## config.mk

```make
export PLATFORM = asap7
export DESIGN_NAME = zmenu_nav_ctrl
export DESIGN_NICKNAME = d
export VERILOG_FILES = /design/src/rtl/zmenu_nav_ctrl.sv
export SDC_FILE = /design/constraint.sdc
export NUM_CORES = 1
export LEC_CHECK = 0
export BUFFER_PORTS_ARGS = -buffer_cell BUFx2_ASAP7_75t_R
export CAP_MARGIN = 10
export CORE_MARGIN = 1
export CORE_UTILIZATION = 50
export CORNER = TC
export DETAILED_ROUTE_END_ITERATION = 6
export GPL_TIMING_DRIVEN = 0
export PLACE_DENSITY = 0.79
export SYNTH_ARGS = -nofsm -noshare
export SYNTH_HDL_FRONTEND = slang
export SYNTH_SLANG_ARGS = --single-unit
export TNS_END_PERCENT = 10
```

## constraint.sdc

```tcl
# times in ps, capacitances in fF
create_clock -name clk -period 360 [get_ports clk]
set_input_delay 54 -clock clk [delete_from_list [all_inputs] [get_ports clk]]
set_output_delay 54 -clock clk [all_outputs]
set_load 1 [all_outputs]
```

## src/rtl/zmenu_nav_ctrl.sv

```systemverilog
`default_nettype none
// ============================================================================
// zmenu_nav_ctrl : wrapping menu cursor with auto-repeat, radio-style commits
// Rev 1.0
// ============================================================================
module zmenu_nav_ctrl #(
    parameter int NUM_ITEMS     = 11,
    parameter int IDX_W         = 4,
    parameter int NUM_GROUPS    = 2,
    parameter int GRP_W         = 2,
    parameter int SEL_W         = 3,
    parameter logic [NUM_ITEMS*GRP_W-1:0] ITEM_GROUP = {
        2'd2, 2'd1, 2'd1, 2'd1, 2'd2, 2'd0, 2'd0, 2'd0, 2'd0, 2'd0, 2'd2},
    parameter logic [NUM_ITEMS*SEL_W-1:0] ITEM_VALUE = {
        3'd0, 3'd3, 3'd2, 3'd1, 3'd0, 3'd4, 3'd3, 3'd2, 3'd1, 3'd0, 3'd0},
    parameter int HOLD_CYCLES   = 5_000_000,
    parameter int REPEAT_CYCLES = 1_000_000
) (
    input  logic                         clk,
    input  logic                         rst_n,
    input  logic                         en,
    input  logic [3:0]                   iButton,
    output logic [IDX_W-1:0]             oCursor_Index,
    output logic [NUM_GROUPS*SEL_W-1:0]  oSel,
    output logic                         oCommit,
    output logic [GRP_W-1:0]             oCommit_Group
);

    localparam int MAX_CYC = (HOLD_CYCLES > REPEAT_CYCLES) ? HOLD_CYCLES : REPEAT_CYCLES;
    localparam int CNT_W   = (MAX_CYC > 1) ? $clog2(MAX_CYC) : 1;

    typedef enum logic [1:0] {
        S_IDLE   = 2'd0,
        S_HOLD   = 2'd1,
        S_REPEAT = 2'd2
    } state_t;

    state_t                        state_q, state_d;
    logic                          dir_q, dir_d;       // 0 = Prev, 1 = Next
    logic [CNT_W-1:0]              cnt_q, cnt_d;
    logic [3:0]                    btn_d_q;
    logic [IDX_W-1:0]              cursor_q, cursor_d;
    logic [IDX_W-1:0]              last_q, last_d;
    logic [NUM_GROUPS*SEL_W-1:0]   sel_q, sel_d;
    logic                          commit_q, commit_d;
    logic [GRP_W-1:0]              grp_q, grp_d;

    logic [3:0]       press;
    logic             held;
    logic             tick;
    logic             step_prev;
    logic             step_next;
    logic [GRP_W-1:0] item_grp;
    logic [SEL_W-1:0] item_val;

    assign press    = iButton & ~btn_d_q;
    assign held     = dir_q ? iButton[1] : iButton[0];
    assign item_grp = ITEM_GROUP[cursor_q*GRP_W +: GRP_W];
    assign item_val = ITEM_VALUE[cursor_q*SEL_W +: SEL_W];

    always_comb begin
        state_d = state_q;
        dir_d   = dir_q;
        cnt_d   = cnt_q;
        tick    = 1'b0;
        if (press[0]) begin
            state_d = S_HOLD;
            dir_d   = 1'b0;
            cnt_d   = '0;
        end else if (press[1]) begin
            state_d = S_HOLD;
            dir_d   = 1'b1;
            cnt_d   = '0;
        end else begin
            case (state_q)
                S_HOLD: begin
                    if (!held) begin
                        state_d = S_IDLE;
                        cnt_d   = '0;
                    end else if (cnt_q == CNT_W'(HOLD_CYCLES - 1)) begin
                        tick    = 1'b1;
                        state_d = S_REPEAT;
                        cnt_d   = '0;
                    end else begin
                        cnt_d = cnt_q + CNT_W'(1);
                    end
                end
                S_REPEAT: begin
                    if (!held) begin
                        state_d = S_IDLE;
                        cnt_d   = '0;
                    end else if (cnt_q == CNT_W'(REPEAT_CYCLES - 1)) begin
                        tick  = 1'b1;
                        cnt_d = '0;
                    end else begin
                        cnt_d = cnt_q + CNT_W'(1);
                    end
                end
                default: begin
                    state_d = S_IDLE;
                    cnt_d   = '0;
                end
            endcase
        end
        if (!en) begin
            state_d = S_IDLE;
            dir_d   = 1'b0;
            cnt_d   = '0;
        end
    end

    assign step_prev = press[0] | (tick & ~dir_q);
    assign step_next = press[1] | (tick & dir_q);

    // Single action per cycle: Prev > Next > Okay > Cancel
    always_comb begin
        cursor_d = cursor_q;
        last_d   = last_q;
        sel_d    = sel_q;
        commit_d = 1'b0;
        grp_d    = grp_q;
        if (step_prev) begin
            cursor_d = (cursor_q == '0) ? IDX_W'(NUM_ITEMS - 1) : cursor_q - IDX_W'(1);
        end else if (step_next) begin
            cursor_d = (cursor_q == IDX_W'(NUM_ITEMS - 1)) ? '0 : cursor_q + IDX_W'(1);
        end else if (press[2]) begin
            if (int'(item_grp) < NUM_GROUPS) begin
                for (int k = 0; k < NUM_GROUPS; k++) begin
                    if (item_grp == GRP_W'(k)) begin
                        sel_d[k*SEL_W +: SEL_W] = item_val;
                    end
                end
                commit_d = 1'b1;
                grp_d    = item_grp;
                last_d   = cursor_q;
            end
        end else if (press[3]) begin
            cursor_d = last_q;
        end
        if (!en) begin
            cursor_d = '0;
            last_d   = '0;
            sel_d    = '0;
            commit_d = 1'b0;
            grp_d    = '0;
        end
    end

    // The edge register keeps tracking while disabled so a held button is not a press on enable
    always_ff @(posedge clk or negedge rst_n) begin
        if (!rst_n) begin
            state_q  <= S_IDLE;
            dir_q    <= 1'b0;
            cnt_q    <= '0;
            btn_d_q  <= '0;
            cursor_q <= '0;
            last_q   <= '0;
            sel_q    <= '0;
            commit_q <= 1'b0;
            grp_q    <= '0;
        end else begin
            state_q  <= state_d;
            dir_q    <= dir_d;
            cnt_q    <= cnt_d;
            btn_d_q  <= iButton;
            cursor_q <= cursor_d;
            last_q   <= last_d;
            sel_q    <= sel_d;
            commit_q <= commit_d;
            grp_q    <= grp_d;
        end
    end

    assign oCursor_Index = cursor_q;
    assign oSel          = sel_q;
    assign oCommit       = commit_q;
    assign oCommit_Group = grp_q;

endmodule
`default_nettype wire

```

==> metrics.csv <==
metric;value;unit
synth_fa_ha_area_share;0;%
wl_m4;75;um
ios;20;
final_max_slew_viol_count;0;
initial_core_util;52.14;%
arrival;419;ps
overflow;0;
vias;2693;
port_buffers;19;
relSlewSlack;31.48;%
cts_buffers;5;
ys_warn_count;1;
clock-skew-final;6.815;ps
vias_per_cell;6.600;
synth_comb_area_leader;simple AND/OR/NAND/NOR gates;
period_minus_slack;376.6;ps
ys_seq_elements;47;
power_leakage;33.10;nW
min_to;btn_d_q[2]$_DFF_PN0_;
final_cell_mix;DFFASRHQNx1, TIEHIx1, BUFx2;
core;72.32;sq um
dpl_cell_area;42.91;sq um
final_area;45.33;sq um
grt_pass1_wl;1108;um
max_freq;2655;MHz
layout_setup_ws;-16.59;ps
rr_startpoint;cnt_q[4]$_DFF_PN0_;
avgSynthCellArea;0.1479;sq um
multiInputGateArea;18.39;sq um
row_count;31;
synth-seq-area-share;47.25;%
cts_max_path_buffers;2;
nFillCells;400;
drcViolationCount;0;
yosys.area.top_type;DFFASRHQNx1;
synthSimpleGateAreaFrac;27.57;%
grtUsageTotal;7.503;%
die-height;10.68;um
diodes;0;
dr.pass1.iters;4;
required;403;ps
postRouteAntennaNets;0;
hold_start;iButton[2];
tightest_slew;219.3;ps
wl_m3;344;um
drive_gt1_share;31.79;%
netlist.area_leader.share;47.25;%
reg2reg_depth;7;
area_growth;20.22;%
synth_xor_area_share;3.828;%
setup_tns;-110.0;ps
finalHoldViolCount;0;
dieWidth;10.68;um
worstSetupPathType;flip-flop to flip-flop;
synthDistinctLibCells;32;
setup-violations-final;14;
min_path_type;primary input to flip-flop;
synthTopCellsByArea;DFFASRHQNx1, NAND2x1, AND3x1, OR3x1, OAI21x1;
clock_latency;58;ps
drv_cap;0;
finalNetCount;352;
critPathLaunch;cnt_q[4]$_DFF_PN0_;
clockRootBuffer;BUFx2;
wirelength;679;um
finalCritPeriodShare;104.6;%
cts_max_level;2;
worstSetupStartpointType;flip-flop;
violations;negative setup slack;
globalplace.congestion;0.5596;
cp_max_fo;4;
die_area;114.1;sq um
place_hpwl;484.3;um
power_density;4983;nW/um^2
synth-compound-area-share;16.82;%
reg2reg_to;cnt_q[21]$_DFF_PN0_;
clk_pin_slew;46;ps
endpoint_kind;flip-flop;
regArea;17.82;sq um
clock-sinks;47;
utilization;62.68;%
grt_max_degree;48;
status;complete, but fails checks;
rsz0062_at_grt;true;
wl_per_cell;1.664;um
hold_depth;2;
peakVddDrop;1.386;mV
syn_inst;255;
regToRegSetupSlack;-17;ps
cts_tree;done;
drt_iter0_drc;53;
grt_pass1_vias;2418;
netlist_area;37.70;sq um
wl_m2;242;um
==> worst max path at each step <==
stage / to / slack [ps] / cells after the start
4_1_cts: oCursor_Index[0]$_DFFE_PN0P_ / -23 / 7
2_1_floorplan: cnt_q[21]$_DFF_PN0_ / -48 / 7
6_report: cnt_q[21]$_DFF_PN0_ / -17 / 7
3_3_place_gp: cnt_q[21]$_DFF_PN0_ / -66 / 7
3_5_place_dp: cnt_q[21]$_DFF_PN0_ / -69 / 7
5_1_grt: cnt_q[21]$_DFF_PN0_ / -24 / 7
==> logic make-up after synthesis <==
logic type	count (synthesis)
AND/OR/NAND/NOR	112
AO/OA/AOI/OAI	55
flip-flops	47
buffers and inverters	31
XOR/XNOR	9
other	1
==> repair_timing <==
action                                 in CTS  in global routing
hold buffers                                4                  0
setup buffers                               8                  5
pin swaps                                  14                 11
gates resized for setup                     6                  2
cloned                                      0                  1
setup endpoints to repair                  34                 35
endpoints found under the hold margin       4                  0
==> cells in the mapped netlist, drive strengths merged <==
library cell / number
DFFASRHQN: 47
NAND2: 27
AND3: 24
INV: 21
OR3: 17
AND2: 12
AO21: 12
OAI21: 11
BUF: 10
OA211: 10
OR2: 9
OA21: 8
OR4: 7
NOR2: 5
OR5: 5
XOR2: 5
AO32: 4
AOI21: 4
XNOR2: 4
AOI211: 2
NAND3: 2
NOR3: 2
AND4: 1
AND5: 1
AO221: 1
AO31: 1
AOI221: 1
OA22: 1
TIEHI: 1
==> per-layer routing <==
metal | part of all wire, % | up-vias | track usage (%)
M1 | - | 1024 | -
M2 | 36 | 1465 | 18.14
M7 | 0 | - | 0
M6 | 0 | 0 | 0
M3 | 51 | 189 | 14.62
M5 | 2.4 | 0 | 2.476
M4 | 11 | 15 | 1.515
==> worst max-delay path, cell delays in order, from the launching register on <==
cell,delay (ps)
DFFASRHQNx1,70
OR5x1,61
OR5x1,55
OR4x1,42
OR3x1,35
OR3x1,40
XOR2x2,38
AND2x2,19
==> flip-flops by register name (all words and copies together), names as in the netlist <==
name / count
oCommit_Group: 2
state_q: 2
btn_d_q: 4
last_q: 4
cnt_q: 23
oCommit: 1
dir_q: 1
oCursor_Index: 4
oSel: 6
==> cell type report <==
| type | instances | share of cell area (%) |
|---|---|---|
| buffer | 10 | 1.833 |
| clock buffer | 5 | 0.8041 |
| clock inverter | 3 | 0.5146 |
| timing repair buffer | 37 | 6.401 |
| tie | 47 | 4.535 |
| tap | 62 | 3.988 |
| multi-input combinational | 176 | 40.56 |
| sequential | 47 | 39.31 |
| inverter | 21 | 2.059 |
==> power by group <==
part           total [mW]  internal, mW  switching (mW)
logic              0.0576        0.0243          0.0332
registers          0.0979        0.0952         0.00266
clock network      0.0704        0.0180          0.0523
total               0.226         0.138          0.0882
==> per-stage QoR <==
stage / std cells / hold slack (ps) / total power, mW / setup WS (ps)
2_1_floorplan: 301 / 32.84 / 0.1442 / -47.64
3_3_place_gp: 382 / 58.37 / 0.1556 / -66.10
3_5_place_dp: 382 / 59.70 / 0.1565 / -68.76
4_1_cts: 402 / 7.331 / 0.2254 / -22.94
5_1_grt: 408 / 3.746 / 0.2335 / -23.71
6_report: 408 / 9.347 / 0.2259 / -16.59
Power figures use the tool's default switching activity.
